Note: the PDK is modified. The flow below ran on ASAP7 with modified .lib files, in which the cells' delays, pin capacitances and power were randomly rescaled. The results are therefore not those of the original ASAP7. The other PDK files (.lef, .gds, wire RC) are unchanged.

### src/rtl/kpn_bcd_adder_pkg.sv
// Shared types and helpers for the BCD adder KPN node.
package kpn_pkg;

    typedef enum logic [1:0] {
        IDLE,
        CONV,
        CALC,
        WRITE
    } state_t;

    localparam logic MODE_ADD = 1'b0;
    localparam logic MODE_SUB = 1'b1;

    localparam logic [3:0] BCD_MAX_DIGIT = 4'd9;

    // Multiply by ten using shifts only: 8*acc + 2*acc.
    function automatic logic [31:0] times_ten(input logic [31:0] acc);
        return (acc << 3) + (acc << 1);
    endfunction

endpackage

### src/rtl/kpn_bcd_adder_bcd_digit_mac.sv
// One digit-serial BCD-to-binary step: acc_out = acc_in*10 + digit.
// Nibbles above 9 are clamped to 9 and flagged.
module bcd_digit_mac
    import kpn_pkg::*;
#(
    parameter int unsigned ACC_W = 16
) (
    input  logic [ACC_W-1:0] acc_in,
    input  logic [3:0]       nibble,
    output logic [ACC_W-1:0] acc_out,
    output logic             err
);

    logic [3:0] digit;

    // Clamp invalid digits, then accumulate.
    always_comb begin
        err     = (nibble > BCD_MAX_DIGIT);
        digit   = err ? BCD_MAX_DIGIT : nibble;
        acc_out = ACC_W'(times_ten(32'(acc_in)) + 32'(digit));
    end

endmodule

### src/rtl/kpn_bcd_adder.sv
// KPN process node: pops one BCD token from each input FIFO, converts both
// digit-serially to binary, adds or subtracts, saturates and pushes the result.
module kpn_bcd_adder
    import kpn_pkg::*;
#(
    parameter int unsigned DIGITS = 4,
    parameter int unsigned OUT_W  = 16,
    parameter bit          SUB_EN = 1'b1
) (
    input  logic                  clk,
    input  logic                  rst,
    input  logic                  mode,
    input  logic [4*DIGITS-1:0]   in1_data,
    input  logic                  in1_empty,
    output logic                  in1_rd,
    input  logic [4*DIGITS-1:0]   in2_data,
    input  logic                  in2_empty,
    output logic                  in2_rd,
    output logic [OUT_W-1:0]      out_data,
    input  logic                  out_full,
    output logic                  out_wr,
    output logic                  ovf,
    output logic                  bcd_err
);

    localparam int unsigned IN_W  = 4 * DIGITS;
    localparam int unsigned ACC_W = 4 * DIGITS;
    localparam logic [63:0] SAT   = (64'd1 << OUT_W) - 64'd1;

    state_t            state;
    logic [IN_W-1:0]   op1, op2;
    logic [ACC_W-1:0]  acc1, acc2;
    logic [ACC_W-1:0]  nxt1, nxt2;
    logic              e1, e2;
    logic              err_r;
    logic              mode_r;
    logic [3:0]        cnt;
    logic [OUT_W-1:0]  res_r;
    logic              ovf_r;
    logic [OUT_W-1:0]  calc_res;
    logic              calc_ovf;
    logic [63:0]       a1w, a2w, raw;

    bcd_digit_mac #(.ACC_W(ACC_W)) u_mac1 (
        .acc_in  (acc1),
        .nibble  (op1[IN_W-1 -: 4]),
        .acc_out (nxt1),
        .err     (e1)
    );

    bcd_digit_mac #(.ACC_W(ACC_W)) u_mac2 (
        .acc_in  (acc2),
        .nibble  (op2[IN_W-1 -: 4]),
        .acc_out (nxt2),
        .err     (e2)
    );

    // Add/subtract with low clamp on underflow and high clamp to OUT_W bits.
    always_comb begin
        a1w      = 64'(acc1);
        a2w      = 64'(acc2);
        calc_ovf = 1'b0;
        raw      = a1w + a2w;
        if (mode_r == MODE_SUB) begin
            if (a1w < a2w) begin
                raw      = '0;
                calc_ovf = 1'b1;
            end else begin
                raw = a1w - a2w;
            end
        end
        if (raw > SAT) begin
            raw      = SAT;
            calc_ovf = 1'b1;
        end
        calc_res = OUT_W'(raw);
    end

    // Token FSM: accept, convert MS digit first, compute, write with backpressure.
    always_ff @(posedge clk) begin
        if (rst) begin
            state    <= IDLE;
            in1_rd   <= 1'b0;
            in2_rd   <= 1'b0;
            out_wr   <= 1'b0;
            ovf      <= 1'b0;
            bcd_err  <= 1'b0;
            out_data <= '0;
            op1      <= '0;
            op2      <= '0;
            acc1     <= '0;
            acc2     <= '0;
            err_r    <= 1'b0;
            mode_r   <= MODE_ADD;
            cnt      <= '0;
            res_r    <= '0;
            ovf_r    <= 1'b0;
        end else begin
            in1_rd  <= 1'b0;
            in2_rd  <= 1'b0;
            out_wr  <= 1'b0;
            ovf     <= 1'b0;
            bcd_err <= 1'b0;
            case (state)
                IDLE: begin
                    if (!in1_empty && !in2_empty) begin
                        in1_rd <= 1'b1;
                        in2_rd <= 1'b1;
                        op1    <= in1_data;
                        op2    <= in2_data;
                        mode_r <= SUB_EN ? mode : MODE_ADD;
                        acc1   <= '0;
                        acc2   <= '0;
                        err_r  <= 1'b0;
                        cnt    <= 4'(DIGITS - 1);
                        state  <= CONV;
                    end
                end
                CONV: begin
                    acc1  <= nxt1;
                    acc2  <= nxt2;
                    err_r <= err_r | e1 | e2;
                    op1   <= op1 << 4;
                    op2   <= op2 << 4;
                    if (cnt == 4'd0) state <= CALC;
                    else             cnt   <= cnt - 4'd1;
                end
                CALC: begin
                    res_r <= calc_res;
                    ovf_r <= calc_ovf;
                    state <= WRITE;
                end
                WRITE: begin
                    if (!out_full) begin
                        out_wr   <= 1'b1;
                        out_data <= res_r;
                        ovf      <= ovf_r;
                        bcd_err  <= err_r;
                        state    <= IDLE;
                    end
                end
                default: state <= IDLE;
            endcase
        end
    end

endmodule
### config.mk
export PLATFORM = asap7
export DESIGN_NAME = kpn_bcd_adder
export DESIGN_NICKNAME = d
export VERILOG_FILES = /design/src/rtl/kpn_bcd_adder_pkg.sv /design/src/rtl/kpn_bcd_adder_bcd_digit_mac.sv /design/src/rtl/kpn_bcd_adder.sv
export SDC_FILE = /design/constraint.sdc
export NUM_CORES = 1
export LEC_CHECK = 0
export BC_NLDM_LIB_FILES = /design/modified/asap7sc7p5t_AO_RVT_FF_nldm_211120.lib /design/modified/asap7sc7p5t_INVBUF_RVT_FF_nldm_220122.lib /design/modified/asap7sc7p5t_OA_RVT_FF_nldm_211120.lib /design/modified/asap7sc7p5t_SIMPLE_RVT_FF_nldm_211120.lib /design/modified/asap7sc7p5t_SEQ_RVT_FF_nldm_220123.lib
export BUFFER_PORTS_ARGS = -buffer_cell BUFx2_ASAP7_75t_R
export CORE_UTILIZATION = 62
export CORNER = BC
export DETAILED_ROUTE_END_ITERATION = 8
export PLACE_DENSITY = 0.91
export SYNTH_ARGS = -nofsm -noshare
export SYNTH_HDL_FRONTEND = slang
export SYNTH_SLANG_ARGS = --single-unit
export TNS_END_PERCENT = 10
### constraint.sdc
# times in ps, capacitances in fF
create_clock -name clk -period 545 [get_ports clk]
set_input_delay 54.5 -clock clk [delete_from_list [all_inputs] [get_ports clk]]
set_output_delay 54.5 -clock clk [all_outputs]
set_load 5 [all_outputs]
### asap7_excerpts/config.mk
# From asap7/config.mk (excerpt)
# A value set with ?= is a default, which the design's own settings replace.
export DONT_USE_CELLS          = *x1p*_ASAP7* *xp*_ASAP7*
export DONT_USE_CELLS          += SDF* ICG*
export IO_PLACER_H             ?= M4
export IO_PLACER_V             ?= M5
export MIN_ROUTING_LAYER       ?= M2
export MIN_CLK_ROUTING_LAYER   ?= M4
export MAX_ROUTING_LAYER       ?= M7
### asap7_excerpts/tech.lef
# From asap7/lef/asap7_tech_1x_201209.lef (excerpt)
LAYER M1
  TYPE ROUTING ;
  DIRECTION VERTICAL ;
  PITCH 0.036 ;
  WIDTH 0.018 ;
END M1
LAYER M2
  TYPE ROUTING ;
  DIRECTION HORIZONTAL ;
  WIDTH 0.018 ;
  PITCH 0.045 0.036 ;
END M2
LAYER M3
  TYPE ROUTING ;
  DIRECTION VERTICAL ;
  PITCH 0.036 ;
  WIDTH 0.018 ;
END M3
LAYER M4
  TYPE ROUTING ;
  DIRECTION HORIZONTAL ;
  PITCH 0.048 ;
  WIDTH 0.024 ;
END M4
LAYER M5
  TYPE ROUTING ;
  DIRECTION VERTICAL ;
  PITCH 0.048 ;
  WIDTH 0.024 ;
END M5
LAYER M6
  TYPE ROUTING ;
  DIRECTION HORIZONTAL ;
  PITCH 0.064 ;
  WIDTH 0.032 ;
END M6
LAYER M7
  TYPE ROUTING ;
  DIRECTION VERTICAL ;
  PITCH 0.064 ;
  WIDTH 0.032 ;
  TYPE ROUTING ;
  DIRECTION VERTICAL ;
END M7
# From asap7/lef/asap7sc7p5t_28_R_1x_220121a.lef (excerpt)
SITE asap7sc7p5t
  CLASS CORE ;
  SIZE 0.054 BY 0.270 ;
END asap7sc7p5t
### asap7_excerpts/setRC.tcl
# From asap7/setRC.tcl (excerpt)
# Resistance in kohm and capacitance in fF, per um of wire. Final timing uses extracted values instead.
set_layer_rc -layer M2 -resistance 4.62311E-02 -capacitance 1.84542E-01
set_layer_rc -layer M3 -resistance 3.63251E-02 -capacitance 1.53955E-01
set_layer_rc -layer M4 -resistance 2.03083E-02 -capacitance 1.89434E-01
set_layer_rc -layer M5 -resistance 1.93005E-02 -capacitance 1.71593E-01
set_layer_rc -layer M6 -resistance 1.18619E-02 -capacitance 1.76146E-01
set_layer_rc -layer M7 -resistance 1.25311E-02 -capacitance 1.47030E-01
set_wire_rc -signal -resistance 3.23151E-02 -capacitance 1.73323E-01
set_wire_rc -clock -resistance 5.13971E-02 -capacitance 1.44549E-01
### asap7_excerpts/modified/cells.lib
/* Modified .lib (not the original ASAP7 values) */
/* Excerpt of the modified library that the flow read. It holds, for a selection of cell families,
   the type with the most total area after synthesis of the first run. It also covers part of the
   worst setup path after layout of the first run. Some of that path's arcs have their delay table,
   with only the index points near the path's slews and loads. Where several tables fit an arc's
   edges, the slowest sets its delay; tables that set no delay on this path are left out. Further
   tables are examples, with their first few index points only. Units and nominal conditions, the
   same in each file, are given once. Other cells, attributes and tables are omitted. */
/* /design/modified/asap7sc7p5t_AO_RVT_FF_nldm_211120.lib (modified) */
library (asap7sc7p5t_AO_RVT_FF_nldm_211120) {
  delay_model : table_lookup;
  capacitive_load_unit (1,ff);
  leakage_power_unit : "1pW";
  time_unit : "1ps";
  voltage_unit : "1V";
  nom_voltage : 0.77;
  lu_table_template (delay_template_7x7_x1) {
    variable_1 : input_net_transition;
    variable_2 : total_output_net_capacitance;
  }
  cell (AO32x1_ASAP7_75t_R) {
    area : 0.11664;
    pin (Y) {
      direction : output;
      function : "(A1 * A2 * A3) + (B1 * B2)";
      timing () {
        related_pin : "A3";
        timing_sense : positive_unate;
        timing_type : combinational;
        when : "(A1 * A2 * !B1 * !B2)";
        cell_rise (delay_template_7x7_x1) {
          index_1 ("5, 10");
          index_2 ("0.72, 1.44, 2.88");
          values ( \
            "15.2292, 17.477, 21.3583", \
            "15.8753, 18.1264, 22.0135" \
          );
        }
      }
    }
    pin (A1) {
      direction : input;
      capacitance : 0.522577;
    }
    pin (A2) {
      direction : input;
      capacitance : 0.441553;
    }
    pin (A3) {
      direction : input;
      capacitance : 0.486401;
    }
    pin (B1) {
      direction : input;
      capacitance : 0.456754;
    }
    pin (B2) {
      direction : input;
      capacitance : 0.416504;
    }
  }
  cell (AOI211x1_ASAP7_75t_R) {
    area : 0.17496;
    leakage_power () {
      value : 53.8541;
    }
    pin (Y) {
      direction : output;
      function : "(!A1 * !B * !C) + (!A2 * !B * !C)";
    }
    pin (A1) {
      direction : input;
      capacitance : 0.860824;
    }
    pin (A2) {
      direction : input;
      capacitance : 0.93718;
    }
    pin (B) {
      direction : input;
      capacitance : 0.916569;
    }
    pin (C) {
      direction : input;
      capacitance : 0.996099;
    }
  }
}
/* /design/modified/asap7sc7p5t_INVBUF_RVT_FF_nldm_220122.lib (modified) */
library (asap7sc7p5t_INVBUF_RVT_FF_nldm_211120) {
  lu_table_template (delay_template_7x7_x1) {
    variable_1 : input_net_transition;
    variable_2 : total_output_net_capacitance;
  }
  cell (BUFx2_ASAP7_75t_R) {
    area : 0.0729;
    leakage_power () {
      value : 91.3275;
    }
    pin (Y) {
      direction : output;
      function : "A";
      timing () {
        related_pin : "A";
        timing_sense : positive_unate;
        timing_type : combinational;
        cell_rise (delay_template_7x7_x1) {
          index_1 ("5, 10, 20");
          index_2 ("1.44, 2.88, 5.76");
          values ( \
            "16.0413, 18.9322, 24.0586", \
            "17.9688, 20.8524, 25.9819", \
            "21.3846, 24.2503, 29.3668" \
          );
        }
      }
    }
    pin (A) {
      direction : input;
      capacitance : 0.669369;
    }
  }
  cell (INVx1_ASAP7_75t_R) {
    area : 0.04374;
    leakage_power () {
      value : 43.0534;
    }
    pin (Y) {
      direction : output;
      function : "!A";
      timing () {
        related_pin : "A";
        timing_sense : negative_unate;
        timing_type : combinational;
        cell_rise (delay_template_7x7_x1) {
          index_1 ("40, 80, 160");
          index_2 ("0.72, 1.44, 2.88");
          values ( \
            "9.03443, 12.0012, 16.7237", \
            "12.143, 16.2164, 22.5116", \
            "16.6709, 22.0781, 30.4658" \
          );
        }
      }
    }
    pin (A) {
      direction : input;
      capacitance : 0.581159;
    }
  }
}
/* /design/modified/asap7sc7p5t_OA_RVT_FF_nldm_211120.lib (modified) */
library (asap7sc7p5t_OA_RVT_FF_nldm_211120) {
  lu_table_template (delay_template_7x7_x1) {
    variable_1 : input_net_transition;
    variable_2 : total_output_net_capacitance;
  }
  cell (OA211x2_ASAP7_75t_R) {
    area : 0.11664;
    leakage_power () {
      value : 95.5869;
    }
    pin (Y) {
      direction : output;
      function : "(A1 * B * C) + (A2 * B * C)";
    }
    pin (A1) {
      direction : input;
      capacitance : 0.411286;
    }
    pin (A2) {
      direction : input;
      capacitance : 0.433518;
    }
    pin (B) {
      direction : input;
      capacitance : 0.332133;
    }
    pin (C) {
      direction : input;
      capacitance : 0.339918;
    }
  }
  cell (OA21x2_ASAP7_75t_R) {
    area : 0.10206;
    pin (Y) {
      direction : output;
      function : "(A1 * B) + (A2 * B)";
      timing () {
        related_pin : "A2";
        timing_sense : positive_unate;
        timing_type : combinational;
        cell_fall (delay_template_7x7_x1) {
          index_1 ("5, 10");
          index_2 ("1.44, 2.88, 5.76");
          values ( \
            "24.1538, 27.7074, 33.6041", \
            "26.1517, 29.6323, 35.5238" \
          );
        }
      }
    }
    pin (A1) {
      direction : input;
      capacitance : 0.469951;
    }
    pin (A2) {
      direction : input;
      capacitance : 0.492852;
    }
    pin (B) {
      direction : input;
      capacitance : 0.483604;
    }
  }
}
/* /design/modified/asap7sc7p5t_SIMPLE_RVT_FF_nldm_211120.lib (modified) */
library (asap7sc7p5t_SIMPLE_RVT_FF_nldm_250407) {
  lu_table_template (delay_template_7x7) {
    variable_1 : input_net_transition;
    variable_2 : total_output_net_capacitance;
  }
  power_lut_template (power_template_7x7) {
    variable_1 : input_transition_time;
    variable_2 : total_output_net_capacitance;
  }
  cell (AND2x2_ASAP7_75t_R) {
    area : 0.08748;
    cell_leakage_power : 85.9061;
    leakage_power () {
      value : 85.9061;
    }
    pin (Y) {
      direction : output;
      function : "(A * B)";
    }
    pin (A) {
      direction : input;
      capacitance : 0.446766;
    }
    pin (B) {
      direction : input;
      capacitance : 0.455839;
    }
  }
  cell (AND4x1_ASAP7_75t_R) {
    area : 0.10206;
    pin (Y) {
      direction : output;
      function : "(A * B * C * D)";
      timing () {
        related_pin : "C";
        timing_sense : positive_unate;
        timing_type : combinational;
        cell_rise (delay_template_7x7) {
          index_1 ("5, 10, 20");
          index_2 ("1.44, 2.88, 5.76");
          values ( \
            "25.5606, 30.6946, 39.5875", \
            "26.3601, 31.4836, 40.3845", \
            "27.875, 32.9947, 41.9051" \
          );
        }
      }
    }
    pin (A) {
      direction : input;
      capacitance : 0.519496;
    }
    pin (B) {
      direction : input;
      capacitance : 0.484949;
    }
    pin (C) {
      direction : input;
      capacitance : 0.483568;
    }
    pin (D) {
      direction : input;
      capacitance : 0.497744;
    }
  }
  cell (FAx1_ASAP7_75t_R) {
    area : 0.20412;
    pin (CON) {
      direction : output;
      function : "(!A * !B) + (!A * !CI) + (!B * !CI)";
      timing () {
        related_pin : "B";
        timing_sense : negative_unate;
        timing_type : combinational;
        when : "(!A * CI)";
        cell_rise (delay_template_7x7) {
          index_1 ("40, 80");
          index_2 ("1.44, 2.88, 5.76, 11.52");
          values ( \
            "35.4959, 45.1293, 63.34, 99.2331", \
            "45.8984, 58.295, 78.9024, 114.892" \
          );
        }
      }
    }
    pin (SN) {
      direction : output;
      function : "(A * B * !CI) + (A * !B * CI) + (!A * B * CI) + (!A * !B * !CI)";
    }
    pin (A) {
      direction : input;
      capacitance : 1.87982;
    }
    pin (B) {
      direction : input;
      capacitance : 2.06262;
    }
    pin (CI) {
      direction : input;
      capacitance : 1.51919;
    }
  }
  cell (MAJx2_ASAP7_75t_R) {
    area : 0.13122;
    cell_leakage_power : 116.497;
    leakage_power () {
      value : 116.497;
    }
    pin (Y) {
      direction : output;
      function : "(A * B) + (A * C) + (B * C)";
    }
    pin (A) {
      direction : input;
      capacitance : 0.607282;
    }
    pin (B) {
      direction : input;
      capacitance : 1.15064;
    }
    pin (C) {
      direction : input;
      capacitance : 0.990895;
    }
  }
  cell (NAND2x1_ASAP7_75t_R) {
    area : 0.08748;
    cell_leakage_power : 81.0553;
    leakage_power () {
      value : 81.0553;
    }
    pin (Y) {
      direction : output;
      function : "(!A) + (!B)";
      timing () {
        related_pin : "A";
        timing_sense : negative_unate;
        timing_type : combinational;
        cell_rise (delay_template_7x7) {
          index_1 ("5, 10, 20");
          index_2 ("0.72, 1.44, 2.88");
          values ( \
            "6.97945, 8.78148, 12.2844", \
            "8.45458, 10.2674, 13.7941", \
            "11.0649, 13.2218, 16.8876" \
          );
        }
      }
      internal_power () {
        related_pin : "B";
        rise_power (power_template_7x7) {
          index_1 ("5, 10, 20");
          index_2 ("0.72, 1.44, 2.88");
          values ( \
            "0.248632, 0.271836, 0.293066", \
            "0.226767, 0.246899, 0.270314", \
            "0.219037, 0.231081, 0.247237" \
          );
        }
      }
    }
    pin (A) {
      direction : input;
      capacitance : 0.884764;
    }
    pin (B) {
      direction : input;
      capacitance : 0.886051;
    }
  }
  cell (NOR2x1_ASAP7_75t_R) {
    area : 0.08748;
    cell_leakage_power : 72.9379;
    leakage_power () {
      value : 72.9379;
    }
    pin (Y) {
      direction : output;
      function : "(!A * !B)";
      timing () {
        related_pin : "A";
        timing_sense : negative_unate;
        timing_type : combinational;
        cell_rise (delay_template_7x7) {
          index_1 ("5, 10, 20");
          index_2 ("0.72, 1.44");
          values ( \
            "6.93307, 8.86336", \
            "8.1784, 10.1703", \
            "9.78279, 12.1577" \
          );
        }
      }
    }
    pin (A) {
      direction : input;
      capacitance : 1.07855;
    }
    pin (B) {
      direction : input;
      capacitance : 1.09315;
    }
  }
  cell (OR3x1_ASAP7_75t_R) {
    area : 0.08748;
    cell_leakage_power : 67.7102;
    leakage_power () {
      value : 67.7102;
    }
    pin (Y) {
      direction : output;
      function : "(A) + (B) + (C)";
      timing () {
        related_pin : "B";
        timing_sense : positive_unate;
        timing_type : combinational;
        cell_rise (delay_template_7x7) {
          index_1 ("10, 20, 40");
          index_2 ("1.44, 2.88");
          values ( \
            "16.822, 21.517", \
            "19.4508, 24.1883", \
            "22.7538, 27.4984" \
          );
        }
      }
    }
    pin (A) {
      direction : input;
      capacitance : 0.562178;
    }
    pin (B) {
      direction : input;
      capacitance : 0.527341;
    }
    pin (C) {
      direction : input;
      capacitance : 0.55579;
    }
  }
  cell (XNOR2x2_ASAP7_75t_R) {
    area : 0.16038;
    cell_leakage_power : 120.405;
    leakage_power () {
      value : 120.405;
    }
    pin (Y) {
      direction : output;
      function : "(A * B) + (!A * !B)";
      timing () {
        related_pin : "B";
        timing_sense : non_unate;
        timing_type : combinational;
        cell_rise (delay_template_7x7) {
          index_1 ("10, 20");
          index_2 ("1.44, 2.88");
          values ( \
            "19.7907, 21.8528", \
            "22.1879, 24.2488" \
          );
        }
      }
      internal_power () {
        related_pin : "B";
        rise_power (power_template_7x7) {
          index_1 ("5, 10, 20");
          index_2 ("1.44, 2.88, 5.76");
          values ( \
            "1.25563, 1.27545, 1.29227", \
            "1.24364, 1.26227, 1.28012", \
            "1.23637, 1.25537, 1.27338" \
          );
        }
      }
    }
    pin (A) {
      direction : input;
      capacitance : 1.02813;
    }
    pin (B) {
      direction : input;
      capacitance : 0.963623;
    }
  }
}
/* /design/modified/asap7sc7p5t_SEQ_RVT_FF_nldm_220123.lib (modified) */
library (asap7sc7p5t_SEQ_RVT_FF_nldm_220123) {
  lu_table_template (delay_template_7x7) {
    variable_1 : input_net_transition;
    variable_2 : total_output_net_capacitance;
  }
  power_lut_template (passive_power_template_7x1) {
    variable_1 : input_transition_time;
  }
  cell (DFFHQNx1_ASAP7_75t_R) {
    area : 0.2916;
    leakage_power () {
      value : 185.359;
    }
    pin (QN) {
      direction : output;
      function : "IQN";
      timing () {
        related_pin : "CLK";
        timing_sense : non_unate;
        timing_type : rising_edge;
        cell_fall (delay_template_7x7) {
          index_1 ("10, 20, 40");
          index_2 ("11.52, 23.04, 46.08");
          values ( \
            "73.3886, 103.39, 162.15", \
            "76.406, 106.375, 165.135", \
            "80.7062, 110.69, 169.45" \
          );
        }
      }
    }
    pin (CLK) {
      direction : input;
      capacitance : 0.490689;
      internal_power () {
        when : "(!D * !QN)";
        fall_power (passive_power_template_7x1) {
          index_1 ("5, 10");
          values ( \
            "0.686142, 0.680603" \
          );
        }
      }
    }
    pin (D) {
      direction : input;
      capacitance : 0.584069;
    }
    ff (IQN,IQNN) {
      clocked_on : "CLK";
      next_state : "!D";
    }
  }
}
Results with the modified .lib:
# == Word level (Yosys, flattened, before mapping) ==
# Index checks and enable logic that the tools add are counted.
# op_classes
addsub,7
n_lt_le_gt_ge,4
eq_ne,7
muxes,26
bitwise_logic,5
n_reduce_logical,14
# ops
cell,n
two-way mux 64 bit,2
case mux 16 bit (2 select lines),4
> comparator 64 x 16 -> 1 bit (second input constant),1
two-way mux 16 bit,4
adder 16 bit,2
adder 16 x 4 -> 16 bit,2
adder 16 x 16 -> 17 bit,1
subtractor 16 x 16 -> 17 bit,1
< comparator 16 bit,1
two-way mux 4 bit,4
> comparator 4 bit (second input constant),2
inequality test 2 bit (second input constant),4
case mux 2 bit (4 select lines),1
case mux 4 bit (2 select lines),1
two-way mux 1 bit,6
two-way mux 2 bit,3
AND reduction 2 bit,3
AND reduction 3 bit,2
equality test 2 bit (second input constant),2
logical NOT 4 bit,1
OR reduction 2 bit,2
subtractor 4 x 1 -> 4 bit (second input constant),1
NOT 1 bit,3
OR reduction 3 bit,1
7 further kinds,9
# totals
ff_bits,109
inputBits,38
word_cells,78

# == Longest topological paths before layout ==
# Gate-level depths: netlist of the first run.
# depth
ltp_word,5
depth_mapped,13
mapped_depth_nobuf,13

# == Hierarchy ==
# A second synthesis of the first run with hierarchy kept.
# unflattened
cells_unflattened,1133
area_unflattened_um2,136.760
# modules_own_cells
mod,instances,cells_per_inst,area_per_inst_um2
kpn_bcd_adder,1,737,95.266
bcd_digit_mac,2,198,20.747

# == Least setup slack after synthesis of the first run ==
# Ideal clock, no wire load.
# synth_path
path_kind,reg2reg
start,register acc2[0]
end,register res_r[12]
setup_ps,17.0
t_arrival_ps,385.6
t_required_ps,528.0
slack_ps,142.5
stages_incl_launch_ff,14
path_buffers,2
synth_period_minus_slack_ps,402.5
cell_sequence,DFFHQNx1 > BUFx2 > OR2x2 > FAx1 > INVx1 > MAJx2 > MAJx2 > OA21x2 > OA21x2 > OA21x2 > OA211x2 > BUFx6f > OA211x2 > AOI21x1
# synth_via
elab_chain_cells,5
elab_cells_between_ends,7
cone_classes,add/sub: 2; order compare: 2; mux: 3
# synth_lines
element,line,source
from (decl),kpn_bcd_adder.sv:32,"logic [ACC_W-1:0] acc1, acc2;"
from (signal assigned),kpn_bcd_adder.sv:121,acc2 <= nxt2;
subtractor 16 x 16 -> 17 bit / < comparator 16 bit (equally long branches),"kpn_bcd_adder.sv:69, kpn_bcd_adder.sv:65",
two-way mux 64 bit,kpn_bcd_adder.sv:65,if (a1w < a2w) begin
two-way mux 64 bit (*),kpn_bcd_adder.sv:64,if (mode_r == MODE_SUB) begin
> comparator 64 x 16 -> 1 bit,kpn_bcd_adder.sv:72,if (raw > SAT) begin
two-way mux 16 bit (*),kpn_bcd_adder.sv:72,
to (signal assigned),kpn_bcd_adder.sv:129,res_r <= calc_res;
to (decl),kpn_bcd_adder.sv:38,logic [OUT_W-1:0] res_r;
# Mark *: on every way between the ends. The rest lies on a longest branch, timed or not.
# A chain may end at the register's enable or synchronous reset.

# == Worst setup path after layout of the first run ==
# layout_path
start,register acc1[0]
end,register acc1[12]
# layout_via
elab_chain_cells,3
# layout_lines
element,line,source
from (decl),kpn_bcd_adder.sv:32,
from (signal assigned),kpn_bcd_adder.sv:120,acc1 <= nxt1;
adder 16 bit,kpn_bcd_adder_pkg.sv:18,return (acc << 3) + (acc << 1);
adder 16 x 4 -> 16 bit,kpn_bcd_adder_bcd_digit_mac.sv:20,acc_out = ACC_W'(times_ten(32'(acc_in)) + 32'(digit));
case mux 16 bit (2 select lines),kpn_bcd_adder.sv:104,case (state)
# Every way passes these cells.

# == Cells and area after synthesis of the first run, for the excerpt's cell types ==
# synth_cells_by_type
cell,n,total_area_um2
DFFHQNx1,109,31.784
XNOR2x2,90,14.434
NAND2x1,71,6.211
AOI211x1,34,5.949
OA211x2,45,5.249
BUFx2,70,5.103
OA21x2,41,4.184
NOR2x1,47,4.112
AND2x2,46,4.024
AO32x1,34,3.966
OR3x1,44,3.849
MAJx2,28,3.674
INVx1,81,3.543
FAx1,6,1.225
AND4x1,6,0.612
other types (22),245,29.539
all cells,997,127.458

# == Cell delays on the worst setup path of the routed design of the first run ==
# Extracted parasitics: loads include the wires, and delays are computed at the effective capacitance, not at the whole load.
# layout_path_start
path_kind,reg2reg
launch_clock_arrival_ps,67.8
# layout_arcs
cell,arc,edges,input_wire_delay_ps,input_slew_ps,output_load_fF,arc_delay_ps,t_out_ps
DFFHQNx1,CLK->QN,rise->fall,0.0,32.1,12.01,79.7,147.5
FAx1,B->CON,fall->rise,1.0,77.5,4.83,71.2,219.7
FAx1,CON->SN,rise->fall,0.0,98.2,1.38,28.4,248.1
INVx1,A->Y,fall->rise,0.1,49.5,2.10,15.3,263.5
FAx1,B->CON,rise->fall,0.1,19.1,3.27,32.7,296.3
AND2x2,B->Y,fall->fall,0.1,49.2,0.66,25.3,321.7
OA21x2,A2->Y,fall->fall,0.1,8.6,1.20,24.9,346.7
OAI21x1,A1->Y,fall->rise,0.2,10.7,2.56,20.1,367.0
AO32x1,A2->Y,rise->rise,0.1,29.9,0.71,18.9,386.0
AND4x1,C->Y,rise->rise,0.1,9.8,2.68,30.5,416.5
OR3x1,B->Y,rise->rise,0.5,23.6,1.45,20.0,437.1
AND3x1,B->Y,rise->rise,0.1,13.6,1.06,20.8,457.9
XNOR2x2,B->Y,rise->rise,0.1,11.7,0.62,19.0,477.0
AO32x1,A3->Y,rise->rise,0.1,5.9,0.68,15.2,492.3
# layout_path_end
t_arrival_ps,492.3
t_required_ps,602.9
slack_ps,110.6

Results with the modified .lib:
==> run_summary.xml, run 1 <==
<?xml version="1.0" encoding="UTF-8"?>
<metrics>
  <group name="status">
    <metric name="run_status" unit="">completed</metric>
  </group>
  <group name="critical_path">
    <metric name="setup.worst_path.end_class" unit="">register</metric>
    <metric name="worst-endpoint-arrival" unit="ps">492</metric>
    <metric name="crit_path_max_fanout" unit="">12</metric>
    <metric name="crit_type" unit="">reg2reg</metric>
    <metric name="worst_setup_path_start_kind" unit="">register</metric>
    <metric name="required" unit="ps">603</metric>
    <metric name="reg2reg_slack" unit="ps">111</metric>
  </group>
  <group name="power_and_ir_drop">
    <metric name="ir_drop_worst_case_vdd" unit="V">0.00280</metric>
    <metric name="switching_power" unit="mW">0.267</metric>
    <metric name="p_per_area" unit="mW/mm^2">5570</metric>
    <metric name="seq_power_share" unit="">0.476</metric>
    <metric name="sw_frac_of_total" unit="">0.361</metric>
    <metric name="power.leakage" unit="nW">89.4</metric>
    <metric name="post-layout-total-power" unit="mW">0.740</metric>
    <metric name="power_frac_clock" unit="">0.259</metric>
    <metric name="power_report.internal_total" unit="mW">0.473</metric>
    <metric name="comb_power_share" unit="">0.265</metric>
  </group>
  <group name="synth">
    <metric name="post_synthesis_register_bit_count" unit="">109</metric>
    <metric name="synth_common_cells" unit="">DFFHQNx1_ASAP7_75t_R, XNOR2x2_ASAP7_75t_R, INVx1_ASAP7_75t_R, NAND2x1_ASAP7_75t_R, BUFx2_ASAP7_75t_R</metric>
    <metric name="synth.top_cell.area_share" unit="">0.249</metric>
    <metric name="post_synth_instance_area" unit="um^2">127</metric>
    <metric name="synth_cell_types" unit="">37</metric>
    <metric name="synthCells" unit="">997</metric>
    <metric name="post-synth-top-count-cell" unit="">DFFHQNx1_ASAP7_75t_R</metric>
    <metric name="syn-num-nets" unit="">1041</metric>
    <metric name="synth-seq-area-share" unit="">0.249</metric>
    <metric name="post_synth.cell_area_avg" unit="um^2">0.128</metric>
    <metric name="yosys-top-cells-area" unit="">DFFHQNx1_ASAP7_75t_R, XNOR2x2_ASAP7_75t_R, NAND2x1_ASAP7_75t_R</metric>
    <metric name="postSynth.asyncResetShare" unit="">0</metric>
    <metric name="ys_warn_count" unit="">1</metric>
    <metric name="yosys.area.top_type" unit="">DFFHQNx1_ASAP7_75t_R</metric>
    <metric name="yosys_most_used_dff" unit="">DFFHQNx1_ASAP7_75t_R</metric>
  </group>
  <group name="timing">
    <metric name="max_slew.worst_pin.slew" unit="ps">259</metric>
    <metric name="report.final.setup_viol" unit="">0</metric>
    <metric name="final_period_minus_worst_setup_slack" unit="ps">434</metric>
    <metric name="final-max-slew-violation-count" unit="">0</metric>
    <metric name="final.setup.worst_slack" unit="ps">111</metric>
    <metric name="final_tns_setup" unit="ps">0</metric>
    <metric name="rsz0062_at_grt" unit="">false</metric>
    <metric name="finalHoldViolations" unit="">0</metric>
    <metric name="final_min_period_over_clock_period" unit="">0.797</metric>
    <metric name="timing.max_slew.rel_slack" unit="">0.190</metric>
    <metric name="maxClockFrequency" unit="MHz">2300</metric>
    <metric name="skew" unit="ps">6.31</metric>
  </group>
  <group name="final_layout">
    <metric name="final_nets" unit="">1046</metric>
    <metric name="post_route_cells_drive_above_1_share" unit="">0.398</metric>
    <metric name="antenna_cells" unit="">0</metric>
    <metric name="areaGrowthSynthToFinish" unit="%">4.32</metric>
    <metric name="finish.utilization" unit="">0.662</metric>
    <metric name="finish.cell_count_without_fillers" unit="">1111</metric>
    <metric name="filler_cell_count" unit="">917</metric>
  </group>
  <group name="clock_tree">
    <metric name="cts_max_path_buffers" unit="">2</metric>
    <metric name="cts_htree_levels" unit="">3</metric>
    <metric name="clk_root_buffer_cell" unit="">BUFx4_ASAP7_75t_R</metric>
    <metric name="cts_post_setup_buffers_inserted" unit="">0</metric>
    <metric name="clock-sinks" unit="">109</metric>
    <metric name="cts_tree" unit="">built</metric>
    <metric name="clk_pin_slew_worst_paths" unit="ps">32</metric>
    <metric name="cts_inserted_buffers" unit="">9</metric>
    <metric name="post_cts_resized" unit="">0</metric>
    <metric name="clk_latency" unit="ps">71</metric>
  </group>
  <group name="global_routing">
    <metric name="vias_in_the_first_global_route" unit="">8404</metric>
    <metric name="grt_first_pass_wirelength" unit="um">3940</metric>
    <metric name="grt_start_max_net_pins" unit="">41</metric>
    <metric name="grt.overflow.total" unit="">0</metric>
    <metric name="grt_util_all_layers" unit="">0.111</metric>
  </group>
  <group name="drt">
    <metric name="routed_antenna_nets" unit="">0</metric>
    <metric name="drc" unit="">0</metric>
    <metric name="route.detailed.vias_per_inst" unit="">8.34</metric>
    <metric name="detail_route.first_pass.iterations" unit="">4</metric>
    <metric name="routed_wl" unit="um">2460</metric>
    <metric name="drt-initial-drc-count" unit="">310</metric>
    <metric name="detailroute.via_count" unit="">9263</metric>
    <metric name="wl_per_cell" unit="um">2.21</metric>
  </group>
  <group name="placement">
    <metric name="post-place-cells" unit="">1087</metric>
    <metric name="finalWeightedCongestion" unit="">0.590</metric>
    <metric name="preCtsSetupSlack" unit="ps">120</metric>
    <metric name="hpwlAfterDp" unit="um">1790</metric>
    <metric name="port_buffers" unit="">58</metric>
  </group>
  <group name="die">
    <metric name="coreArea" unit="um^2">201</metric>
    <metric name="design.portCount" unit="">59</metric>
    <metric name="die-area" unit="um^2">267</metric>
    <metric name="die_y" unit="um">16.3</metric>
    <metric name="starting_density" unit="">0.634</metric>
    <metric name="die_w" unit="um">16.3</metric>
    <metric name="rows" unit="">52</metric>
  </group>
  <group name="worst_hold_path">
    <metric name="hold_path_class" unit="">in2reg</metric>
  </group>
  <group name="run">
    <metric name="total_of_max_cap_violations" unit="">0</metric>
  </group>
</metrics>
[layer usage]
metal | GRT usage | routed length, um | part of all wire | up-vias
M5 | 0.0245 | 58 | 0.024 | 0
M1 | - | - | - | 3511
M2 | 0.251 | 856 | 0.35 | 5053
M3 | 0.235 | 1260 | 0.51 | 622
M4 | 0.0259 | 277 | 0.11 | 77
M6 | 0 | 0 | 0 | 0
M7 | 0.000861 | 0 | 0 | -
[power by group through the flow]
| stage | Sequential, mW | Clock [mW] | Combinational (mW) |
|---|---|---|---|
| 6_report | 0.353 | 0.192 | 0.196 |
| 2_1_floorplan | 0.351 | 0 | 0.185 |
| 4_1_cts | 0.352 | 0.193 | 0.195 |
| 5_1_grt | 0.355 | 0.202 | 0.205 |
| 3_5_place_dp | 0.363 | 0 | 0.193 |
| 3_3_place_gp | 0.362 | 0 | 0.191 |
[area by class of cell]
| class | count | area [um^2] | share of cell area |
|---|---|---|---|
| multi-input cells | 732 | 86.4 | 0.650 |
| flip-flops and latches | 109 | 31.8 | 0.239 |
| repair buffers | 69 | 5.07 | 0.0382 |
| inverters | 81 | 3.54 | 0.0266 |
| well taps | 104 | 3.03 | 0.0228 |
| clock inverters | 6 | 1.88 | 0.0141 |
| clock buffers | 10 | 1.24 | 0.00932 |
[worst paths after layout]
| path | startpoint | cells past startpoint | endpoint |
|---|---|---|---|
| hold reg to reg | res_r[0]$_SDFFE_PP0P_ | 1 | out_data[0]$_SDFFE_PP0P_ |
| setup / recovery | acc1[0]$_SDFFE_PP0P_ | 12 | acc1[12]$_SDFFE_PP0P_ |
| hold / removal | out_full | 3 | state[1]$_SDFFE_PP0P_ |
| setup reg to reg | acc1[0]$_SDFFE_PP0P_ | 12 | acc1[12]$_SDFFE_PP0P_ |
[sequential cells by signal, summed over array words and instances (netlist names), 2 cells and up]
register,cells
cnt,4
op2,16
acc1,16
res_r,16
state,2
acc2,16
out_data,16
op1,16
[repair_timing]
| item | 4_1_cts | 5_1_grt |
|---|---|---|
| endpoints found under the hold margin | 8 | 0 |
| hold buffers | 8 | 0 |
| setup endpoints to repair | 0 | 0 |
[kinds of logic after synthesis]
| logic type | synth area share |
|---|---|
| buffers and inverters | 0.0726 |
| AO/OA/AOI/OAI | 0.292 |
| AND/OR/NAND/NOR | 0.201 |
| flip-flops | 0.249 |
| adder cells (fa/ha/maj) | 0.0384 |
| XOR/XNOR | 0.146 |
[layout by cell type (no fill, tap or decap), types with 8 or more instances in the layout]
master	count
NOR2x1_ASAP7_75t_R	47
MAJx2_ASAP7_75t_R	28
XNOR2x2_ASAP7_75t_R	90
AND2x2_ASAP7_75t_R	46
INVx1_ASAP7_75t_R	81
AO32x1_ASAP7_75t_R	34
OA211x2_ASAP7_75t_R	45
DFFHQNx1_ASAP7_75t_R	109
AOI211x1_ASAP7_75t_R	34
OAI21x1_ASAP7_75t_R	10
OAI22x1_ASAP7_75t_R	19
BUFx4_ASAP7_75t_R	9
OA21x2_ASAP7_75t_R	41
AOI22x1_ASAP7_75t_R	16
AO221x1_ASAP7_75t_R	8
BUFx2_ASAP7_75t_R	66
AND3x1_ASAP7_75t_R	27
OR2x2_ASAP7_75t_R	28
XOR2x2_ASAP7_75t_R	24
OR3x1_ASAP7_75t_R	44
AO21x1_ASAP7_75t_R	48
AO22x1_ASAP7_75t_R	9
OR4x1_ASAP7_75t_R	19
NAND2x1_ASAP7_75t_R	71
AOI21x1_ASAP7_75t_R	10
[worst max-delay path, cell delays in order (launching register included)]
cell                  delay (ps)
DFFHQNx1_ASAP7_75t_R          80
FAx1_ASAP7_75t_R             100
INVx1_ASAP7_75t_R             15
FAx1_ASAP7_75t_R              33
AND2x2_ASAP7_75t_R            25
OA21x2_ASAP7_75t_R            25
OAI21x1_ASAP7_75t_R           20
AO32x1_ASAP7_75t_R            19
AND4x1_ASAP7_75t_R            31
OR3x1_ASAP7_75t_R             20
AND3x1_ASAP7_75t_R            21
XNOR2x2_ASAP7_75t_R           19
AO32x1_ASAP7_75t_R            15
[per-stage QoR]
step | hold slack (ps) | instance area, um^2
2_1_floorplan | 38.6 | 127
5_1_grt | 4.07 | 133
3_5_place_dp | 39.8 | 129
6_report | 6.36 | 133
3_3_place_gp | 39.6 | 129
4_1_cts | 4.60 | 133
Note: power is estimated with default switching activity, not from simulation.
==> inputs of run 2 (changes only) <==
Settings changed: ABC_AREA from default to 1, CORE_UTILIZATION 62 to 56, PLACE_DENSITY 0.91 to 0.87.
Clock period 545 ps to 365 ps, I/O delays scaled along.
Results with the modified .lib:
==> run 2 against run 1 <==
  * Sequential power up 53%
  * Combinational power up 130%
  * Routed wire length down 1.8%
  * Utilization down 5.8 points
  * Worst hold slack worse by 0.20 ps
  * Largest cell class unchanged
  * Largest power group unchanged
  * Area after synthesis up 7.9%
  * First-iteration DRC count down 41%
  * Fmax up 51%
==> run_summary.xml, run 2 <==
<?xml version="1.0" encoding="UTF-8"?>
<metrics>
  <group name="status">
    <metric name="run_status" unit="">completed</metric>
  </group>
  <group name="synth">
    <metric name="synth-seq-area-share" unit="">0.231</metric>
    <metric name="post-synth-top-count-cell" unit="">NAND2x1_ASAP7_75t_R</metric>
    <metric name="synth.top_cell.area_share" unit="">0.231</metric>
    <metric name="syn-num-nets" unit="">1271</metric>
    <metric name="postSynth.asyncResetShare" unit="">0</metric>
    <metric name="post_synth_instance_area" unit="um^2">138</metric>
    <metric name="ys_warn_count" unit="">1</metric>
    <metric name="synth_cell_types" unit="">34</metric>
    <metric name="synth_common_cells" unit="">NAND2x1_ASAP7_75t_R, INVx1_ASAP7_75t_R, AOI21x1_ASAP7_75t_R, DFFHQNx1_ASAP7_75t_R, AO21x1_ASAP7_75t_R</metric>
    <metric name="post_synth.cell_area_avg" unit="um^2">0.112</metric>
    <metric name="synthCells" unit="">1227</metric>
    <metric name="yosys.area.top_type" unit="">DFFHQNx1_ASAP7_75t_R</metric>
    <metric name="yosys-top-cells-area" unit="">DFFHQNx1_ASAP7_75t_R, NAND2x1_ASAP7_75t_R, AOI21x1_ASAP7_75t_R</metric>
    <metric name="yosys_most_used_dff" unit="">DFFHQNx1_ASAP7_75t_R</metric>
    <metric name="post_synthesis_register_bit_count" unit="">109</metric>
  </group>
  <group name="drt">
    <metric name="wl_per_cell" unit="um">1.73</metric>
    <metric name="drt-initial-drc-count" unit="">183</metric>
    <metric name="route.detailed.vias_per_inst" unit="">6.80</metric>
    <metric name="drc" unit="">0</metric>
    <metric name="detail_route.first_pass.iterations" unit="">4</metric>
    <metric name="routed_wl" unit="um">2410</metric>
    <metric name="detailroute.via_count" unit="">9506</metric>
    <metric name="routed_antenna_nets" unit="">0</metric>
  </group>
  <group name="global_routing">
    <metric name="grt_util_all_layers" unit="">0.0947</metric>
    <metric name="grt_start_max_net_pins" unit="">43</metric>
    <metric name="groute.layer.m2.usage" unit="">0.212</metric>
    <metric name="globalRoutem3Util" unit="">0.208</metric>
    <metric name="gr-usage-m4" unit="">0.0159</metric>
    <metric name="grt.overflow.total" unit="">0</metric>
    <metric name="grt_most_used_layer" unit="">M2</metric>
    <metric name="vias_in_the_first_global_route" unit="">9111</metric>
    <metric name="grt_first_pass_wirelength" unit="um">4050</metric>
  </group>
  <group name="placement">
    <metric name="placed_cell_area" unit="um^2">140</metric>
    <metric name="finalWeightedCongestion" unit="">0.593</metric>
    <metric name="port_buffers" unit="">58</metric>
    <metric name="hpwlAfterDp" unit="um">1870</metric>
    <metric name="post-place-cells" unit="">1342</metric>
  </group>
  <group name="power_and_ir_drop">
    <metric name="power.leakage" unit="nW">101</metric>
    <metric name="comb_power_share" unit="">0.363</metric>
    <metric name="switching_power" unit="mW">0.496</metric>
    <metric name="power_report.internal_total" unit="mW">0.758</metric>
    <metric name="p_per_area" unit="mW/mm^2">8650</metric>
    <metric name="sw_frac_of_total" unit="">0.395</metric>
    <metric name="seq_power_share" unit="">0.430</metric>
    <metric name="ir_drop_worst_case_vdd" unit="V">0.00439</metric>
    <metric name="power_frac_clock" unit="">0.206</metric>
  </group>
  <group name="die">
    <metric name="die-area" unit="um^2">312</metric>
    <metric name="rows" unit="">57</metric>
    <metric name="die_y" unit="um">17.7</metric>
    <metric name="coreArea" unit="um^2">240</metric>
    <metric name="starting_density" unit="">0.573</metric>
    <metric name="design.portCount" unit="">59</metric>
    <metric name="die_w" unit="um">17.7</metric>
  </group>
  <group name="worst_hold_path">
    <metric name="min-delay-start" unit="">out_full</metric>
    <metric name="hold-path-endpoint" unit="">ovf$_SDFF_PP0_</metric>
    <metric name="whs_path_depth" unit="">5</metric>
    <metric name="hold_path_class" unit="">in2reg</metric>
  </group>
  <group name="final_layout">
    <metric name="final_nets" unit="">1324</metric>
    <metric name="finalInstanceArea" unit="um^2">145</metric>
    <metric name="layout.cells.most_common_list" unit="">NAND2x1_ASAP7_75t_R, INVx1_ASAP7_75t_R, AOI21x1_ASAP7_75t_R, DFFHQNx1_ASAP7_75t_R, AO21x1_ASAP7_75t_R</metric>
    <metric name="finish.cell_count_without_fillers" unit="">1398</metric>
    <metric name="antenna_cells" unit="">0</metric>
    <metric name="post_route_cells_drive_above_1_share" unit="">0.237</metric>
    <metric name="leading_cell_type_in_the_layout_fill_and_taps_excluded" unit="">NAND2x1_ASAP7_75t_R</metric>
    <metric name="areaGrowthSynthToFinish" unit="%">5.43</metric>
  </group>
  <group name="critical_path">
    <metric name="crit_path_max_fanout" unit="">7</metric>
    <metric name="critical-path-slowest-cell" unit="">DFFHQNx1_ASAP7_75t_R</metric>
    <metric name="worst-endpoint-arrival" unit="ps">342</metric>
    <metric name="setup.worst_path.end_class" unit="">register</metric>
    <metric name="required" unit="ps">418</metric>
    <metric name="worstReg2RegStart" unit="">acc2[2]$_SDFFE_PP0P_</metric>
    <metric name="critical_path.cell_chain" unit="">FAx1 &gt; INVx1 &gt; FAx1 &gt; NAND3x1 &gt; AOI21x1 &gt; NAND2x1 &gt; NAND2x1 &gt; AOI21x1 &gt; INVx1 &gt; NAND2x1 &gt; NAND2x1 &gt; AOI21x1</metric>
    <metric name="crit_type" unit="">reg2reg</metric>
    <metric name="timing.critical_path.buf_inv" unit="">2</metric>
    <metric name="ff2ff_path_depth" unit="">12</metric>
    <metric name="worst_setup_path_start_kind" unit="">register</metric>
    <metric name="reg2reg_slack" unit="ps">76</metric>
    <metric name="crit_path_start" unit="">acc2[2]$_SDFFE_PP0P_</metric>
    <metric name="critPathMaxStageDelay" unit="ps">69</metric>
    <metric name="critPathMostFrequentCell" unit="">NAND2x1_ASAP7_75t_R</metric>
    <metric name="timing.rr.end" unit="">acc2[12]$_SDFFE_PP0P_</metric>
    <metric name="path_delay_family" unit="">adder cells</metric>
  </group>
  <group name="clock_tree">
    <metric name="post_cts_resized" unit="">0</metric>
    <metric name="clk_pin_slew_worst_paths" unit="ps">31</metric>
    <metric name="cts_tree" unit="">built</metric>
    <metric name="clock-sinks" unit="">109</metric>
    <metric name="cts_max_path_buffers" unit="">2</metric>
    <metric name="clk_root_buffer_cell" unit="">BUFx4_ASAP7_75t_R</metric>
    <metric name="cts_htree_levels" unit="">3</metric>
    <metric name="clk_latency" unit="ps">67</metric>
    <metric name="cts_inserted_buffers" unit="">9</metric>
  </group>
  <group name="run">
    <metric name="total_of_max_cap_violations" unit="">0</metric>
  </group>
  <group name="timing">
    <metric name="skew" unit="ps">5.15</metric>
    <metric name="report.final.setup_viol" unit="">0</metric>
    <metric name="max_slew.worst_pin.slew" unit="ps">152</metric>
    <metric name="final_period_minus_worst_setup_slack" unit="ps">289</metric>
    <metric name="maxClockFrequency" unit="MHz">3470</metric>
    <metric name="finalHoldViolations" unit="">0</metric>
    <metric name="final_min_period_over_clock_period" unit="">0.791</metric>
    <metric name="final_tns_setup" unit="ps">0</metric>
    <metric name="final-max-slew-violation-count" unit="">0</metric>
    <metric name="rsz0062_at_grt" unit="">false</metric>
    <metric name="timing.max_slew.rel_slack" unit="">0.524</metric>
  </group>
</metrics>
## run 2: cell count changes after synthesis, sizes merged, moves of 21 or more
cell | previous run | this run
NOR2 | 47 | 104
XNOR2 | 92 | 19
AND2 | 46 | 25
XOR2 | 24 | 67
NAND2 | 71 | 231
OR2 | 28 | 1
INV | 81 | 215
AND3 | 28 | 7
AOI21 | 10 | 156
MAJ | 28 | 3
OA211 | 45 | 2
AO21 | 48 | 104
OR3 | 44 | 1
AOI211 | 34 | 2
## run 2: kinds of logic (layout without fill, tap and decap cells)
kind of cell,Yosys count,count (layout),share of synthesized area
AOI/OAI and AO/OA,355,355,0.279
xor gates and xnor gates,86,86,0.100
adders and majority gates,9,9,0.0118
buffers and inverters,279,336,0.114
DFF,109,109,0.231
and+or+nand+nor,389,389,0.264
## run 2: through the flow
step                      power [mW]   util  setup slack, ps  hold slack, ps
after detailed placement       0.998  0.582             85.8            39.5
after global routing            1.29  0.604             65.2            3.57
after global placement         0.992  0.582             92.6            38.9
after floorplan                0.962      -             97.0            36.6
after CTS                       1.25  0.604             78.1            5.04
final                           1.25  0.604             76.4            6.17
## run 2: tightest hold or removal path: stages
cell,delay [ps]
BUFx2_ASAP7_75t_R,12
INVx1_ASAP7_75t_R,4
AND3x1_ASAP7_75t_R,15
NAND2x1_ASAP7_75t_R,12
NOR2x1_ASAP7_75t_R,8
## run 2: area by class of cell
class                   instances  area (um^2)
clock buffers                  10         1.24
clock inverters                 5         1.05
fillers                      1156         95.1
inverters                     215         9.64
multi-input cells             839         90.2
flip-flops and latches        109         31.8
well taps                     114         3.32
repair buffers                106         7.83
## run 2: timing repair
action                                 CTS  global route
hold buffers                            41             0
setup buffers                            0             0
endpoints found under the hold margin   33             0
## run 2: how the worst max path moves through the flow
stage / endpoint / slack [ps] / cells past startpoint
finish: acc2[12]$_SDFFE_PP0P_ / 76 / 12
global route: acc2[12]$_SDFFE_PP0P_ / 65 / 12
CTS: acc2[14]$_SDFFE_PP0P_ / 78 / 12
detailed placement: res_r[13]$_SDFFE_PP0P_ / 86 / 12
global placement: res_r[14]$_SDFFE_PP0P_ / 93 / 12
floorplan: acc1[12]$_SDFFE_PP0P_ / 97 / 15
## run 2: routing by layer
metal  wire length [um]  vias to the layer above
M5                   55                        0
M6                    0                        0
M2                  892                     5066
M4                  204                       58
M7                    0                        -
M1                    -                     3936
M3                 1260                      446
## run 2: power by group through the flow
stage | Combinational, mW | Clock [mW] | Sequential, mW
2_1_floorplan | 0.420 | 0 | 0.542
3_3_place_gp | 0.437 | 0 | 0.555
3_5_place_dp | 0.443 | 0 | 0.555
4_1_cts | 0.453 | 0.262 | 0.539
5_1_grt | 0.478 | 0.274 | 0.542
6_report | 0.455 | 0.259 | 0.540
==> inputs of run 3 (changes only) <==
Settings changed: CORE_UTILIZATION 56 to 62, PLACE_DENSITY 0.87 to 0.91.
Clock period 365 ps to 268 ps, I/O delays scaled along.
Results with the modified .lib:
==> run 3 against run 2 <==
  * The flow now finishes with violations (negative setup slack)
  * Final area is 4.2% higher
  * Utilization is 9.4 points higher
  * Clock power is 50% higher
  * Clock-buffer cell count stayed put
  * Highest routed layer is now M7
==> run_summary.xml, run 3 (synthesis results as in run 2) <==
<?xml version="1.0" encoding="UTF-8"?>
<metrics>
  <group name="status">
    <metric name="run_status" unit="">finished, violations left</metric>
    <metric name="failed_checks" unit="">negative setup slack</metric>
  </group>
  <group name="critical_path">
    <metric name="required" unit="ps">324</metric>
    <metric name="timing.critical_path.buf_inv" unit="">2</metric>
    <metric name="critPathMaxStageDelay" unit="ps">65</metric>
    <metric name="path_delay_family" unit="">adder cells</metric>
    <metric name="worst_setup_path_start_kind" unit="">register</metric>
    <metric name="worst-endpoint-arrival" unit="ps">327</metric>
    <metric name="critical_path.cell_chain" unit="">FAx1 &gt; INVx1 &gt; FAx1 &gt; NAND3x1 &gt; AOI21x1 &gt; NAND2x1 &gt; NAND2x2 &gt; AOI21x1 &gt; INVx1 &gt; NAND2x1 &gt; NAND2x1 &gt; AOI21x1</metric>
    <metric name="ff2ff_path_depth" unit="">12</metric>
    <metric name="crit_type" unit="">reg2reg</metric>
    <metric name="reg2reg_slack" unit="ps">-3</metric>
    <metric name="critical-path-slowest-cell" unit="">DFFHQNx2_ASAP7_75t_R</metric>
    <metric name="setup.worst_path.end_class" unit="">register</metric>
    <metric name="crit_path_max_fanout" unit="">5</metric>
    <metric name="cp_num_cells" unit="">12</metric>
  </group>
  <group name="worst_hold_path">
    <metric name="hold_path_class" unit="">in2reg</metric>
    <metric name="whs_path_depth" unit="">5</metric>
  </group>
  <group name="power_and_ir_drop">
    <metric name="switching_power" unit="mW">0.729</metric>
    <metric name="post-layout-total-power" unit="mW">1.80</metric>
    <metric name="comb_power_share" unit="">0.377</metric>
    <metric name="power_frac_clock" unit="">0.215</metric>
    <metric name="power_report.internal_total" unit="mW">1.07</metric>
    <metric name="sw_frac_of_total" unit="">0.405</metric>
    <metric name="ir_drop_worst_case_vdd" unit="V">0.00526</metric>
    <metric name="seq_power_share" unit="">0.407</metric>
    <metric name="power.leakage" unit="nW">110</metric>
    <metric name="p_per_area" unit="mW/mm^2">11900</metric>
  </group>
  <group name="clock_tree">
    <metric name="clk_root_buffer_cell" unit="">BUFx4_ASAP7_75t_R</metric>
    <metric name="clk_latency" unit="ps">69</metric>
    <metric name="cts_tree" unit="">built</metric>
    <metric name="clk_pin_slew_worst_paths" unit="ps">36</metric>
    <metric name="cts_inserted_buffers" unit="">9</metric>
    <metric name="clock-sinks" unit="">109</metric>
    <metric name="cts_max_path_buffers" unit="">2</metric>
    <metric name="cts_htree_levels" unit="">3</metric>
  </group>
  <group name="placement">
    <metric name="port_buffers" unit="">58</metric>
    <metric name="post-place-cells" unit="">1368</metric>
    <metric name="hpwlAfterDp" unit="um">1920</metric>
    <metric name="preCtsSetupSlack" unit="ps">-0.0948</metric>
    <metric name="finalWeightedCongestion" unit="">0.609</metric>
  </group>
  <group name="run">
    <metric name="total_of_max_cap_violations" unit="">0</metric>
  </group>
  <group name="die">
    <metric name="design.portCount" unit="">59</metric>
    <metric name="rows" unit="">54</metric>
    <metric name="die_y" unit="um">16.9</metric>
    <metric name="starting_density" unit="">0.635</metric>
    <metric name="die-area" unit="um^2">285</metric>
    <metric name="coreArea" unit="um^2">217</metric>
    <metric name="die_w" unit="um">16.9</metric>
  </group>
  <group name="timing">
    <metric name="skew" unit="ps">5.55</metric>
    <metric name="final-max-slew-violation-count" unit="">0</metric>
    <metric name="report.final.setup_viol" unit="">4</metric>
    <metric name="maxClockFrequency" unit="MHz">3690</metric>
    <metric name="holdWs" unit="ps">2.36</metric>
    <metric name="finalHoldViolations" unit="">0</metric>
    <metric name="timing.max_slew.rel_slack" unit="">0.543</metric>
    <metric name="max_slew.worst_pin.slew" unit="ps">146</metric>
    <metric name="final_min_period_over_clock_period" unit="">1.01</metric>
    <metric name="final_period_minus_worst_setup_slack" unit="ps">271</metric>
    <metric name="final.setup.worst_slack" unit="ps">-3.01</metric>
    <metric name="rsz0062_at_grt" unit="">true</metric>
  </group>
  <group name="drt">
    <metric name="route.detailed.vias_per_inst" unit="">6.96</metric>
    <metric name="detailroute.via_count" unit="">10100</metric>
    <metric name="wirelength_m2" unit="um">927</metric>
    <metric name="drt-initial-drc-count" unit="">253</metric>
    <metric name="drc" unit="">0</metric>
    <metric name="detail_route.first_pass.iterations" unit="">4</metric>
    <metric name="routed_antenna_nets" unit="">0</metric>
    <metric name="wl_per_cell" unit="um">1.90</metric>
    <metric name="routed_wl" unit="um">2760</metric>
    <metric name="m3WireLength" unit="um">1510</metric>
    <metric name="dr_wl_m4" unit="um">266</metric>
  </group>
  <group name="final_layout">
    <metric name="final_nets" unit="">1383</metric>
    <metric name="antenna_cells" unit="">0</metric>
    <metric name="filler_cell_count" unit="">915</metric>
    <metric name="layout.cells.most_common_list" unit="">NAND2x1_ASAP7_75t_R, INVx1_ASAP7_75t_R, AOI21x1_ASAP7_75t_R, BUFx2_ASAP7_75t_R, DFFHQNx1_ASAP7_75t_R</metric>
    <metric name="finish.cell_count_without_fillers" unit="">1452</metric>
    <metric name="leading_cell_type_in_the_layout_fill_and_taps_excluded" unit="">NAND2x1_ASAP7_75t_R</metric>
    <metric name="areaGrowthSynthToFinish" unit="%">9.86</metric>
    <metric name="post_route_cells_drive_above_1_share" unit="">0.281</metric>
  </group>
  <group name="global_routing">
    <metric name="grt.overflow.total" unit="">0</metric>
    <metric name="grt_first_pass_wirelength" unit="um">4320</metric>
    <metric name="grt_start_max_net_pins" unit="">43</metric>
    <metric name="vias_in_the_first_global_route" unit="">9491</metric>
    <metric name="grt_util_all_layers" unit="">0.114</metric>
  </group>
</metrics>
-- run 3: cell types whose count changed in the layout (fill, tap and decap cells not counted), sizes merged --
| cell | delta |
|---|---|
| CKINVDC | +1 |
| BUF | +59 |
-- run 3: power groups by stage --
stage                     Combinational, mW  Sequential (mW)  Clock [mW]
after floorplan                       0.572            0.738           0
after global placement                0.618            0.750           0
after detailed placement              0.628            0.752           0
after CTS                             0.649            0.730       0.383
after global routing                  0.705            0.736       0.402
final                                 0.679            0.733       0.388
-- run 3: tightest hold or removal path, cell delays in order --
cell and delay, ps:
BUFx2_ASAP7_75t_R 13, BUFx2_ASAP7_75t_R 16, NAND2x1_ASAP7_75t_R 7, OA21x2_ASAP7_75t_R 19
AOI21x1_ASAP7_75t_R 6
-- run 3: metal layers --
| layer | vias up | global-route usage | part of all wire |
|---|---|---|---|
| M1 | 4053 | - | - |
| M2 | 5357 | 0.246 | 0.34 |
| M3 | 613 | 0.262 | 0.55 |
| M4 | 80 | 0.0201 | 0.096 |
| M5 | 2 | 0.0204 | 0.021 |
| M6 | 2 | 0 | 0 |
| M7 | - | 0 | 0.00072 |
-- run 3: stage by stage --
| stage | setup TNS [ps] | utilization | area [um^2] |
|---|---|---|---|
| after floorplan | 0 | - | 138 |
| after global placement | 0 | 0.660 | 143 |
| after detailed placement | -0.180 | 0.660 | 143 |
| after CTS | 0 | 0.690 | 149 |
| after global routing | -55.1 | 0.698 | 151 |
| final | -6.59 | 0.698 | 151 |
-- run 3: worst paths after layout --
path	from	end
worst max-delay path	op1[15]$_SDFFE_PP0P_	acc1[12]$_SDFFE_PP0P_
worst max register to register	op1[15]$_SDFFE_PP0P_	acc1[12]$_SDFFE_PP0P_
worst min-delay path	in1_data[5]	op1[5]$_SDFFE_PP0P_
worst min register to register	res_r[6]$_SDFFE_PP0P_	out_data[6]$_SDFFE_PP0P_
-- run 3: timing repair --
item,CTS,global route
endpoints found under the setup margin,6,8
setup buffers,0,11
pin swaps,1,15
gates cloned,0,1
hold buffers,53,3
hold endpoints to repair,38,3
resized for setup,4,13
-- run 3: final cells by class --
cell class	count	area (um^2)	area share
Sequential cell	109	31.9	0.211
Multi-Input combinational cell	839	90.5	0.599
Clock inverter	6	1.43	0.00945
Inverter	215	9.70	0.0642
Timing Repair Buffer	165	13.2	0.0876
Tap cell	108	3.15	0.0208
Clock buffer	10	1.24	0.00820
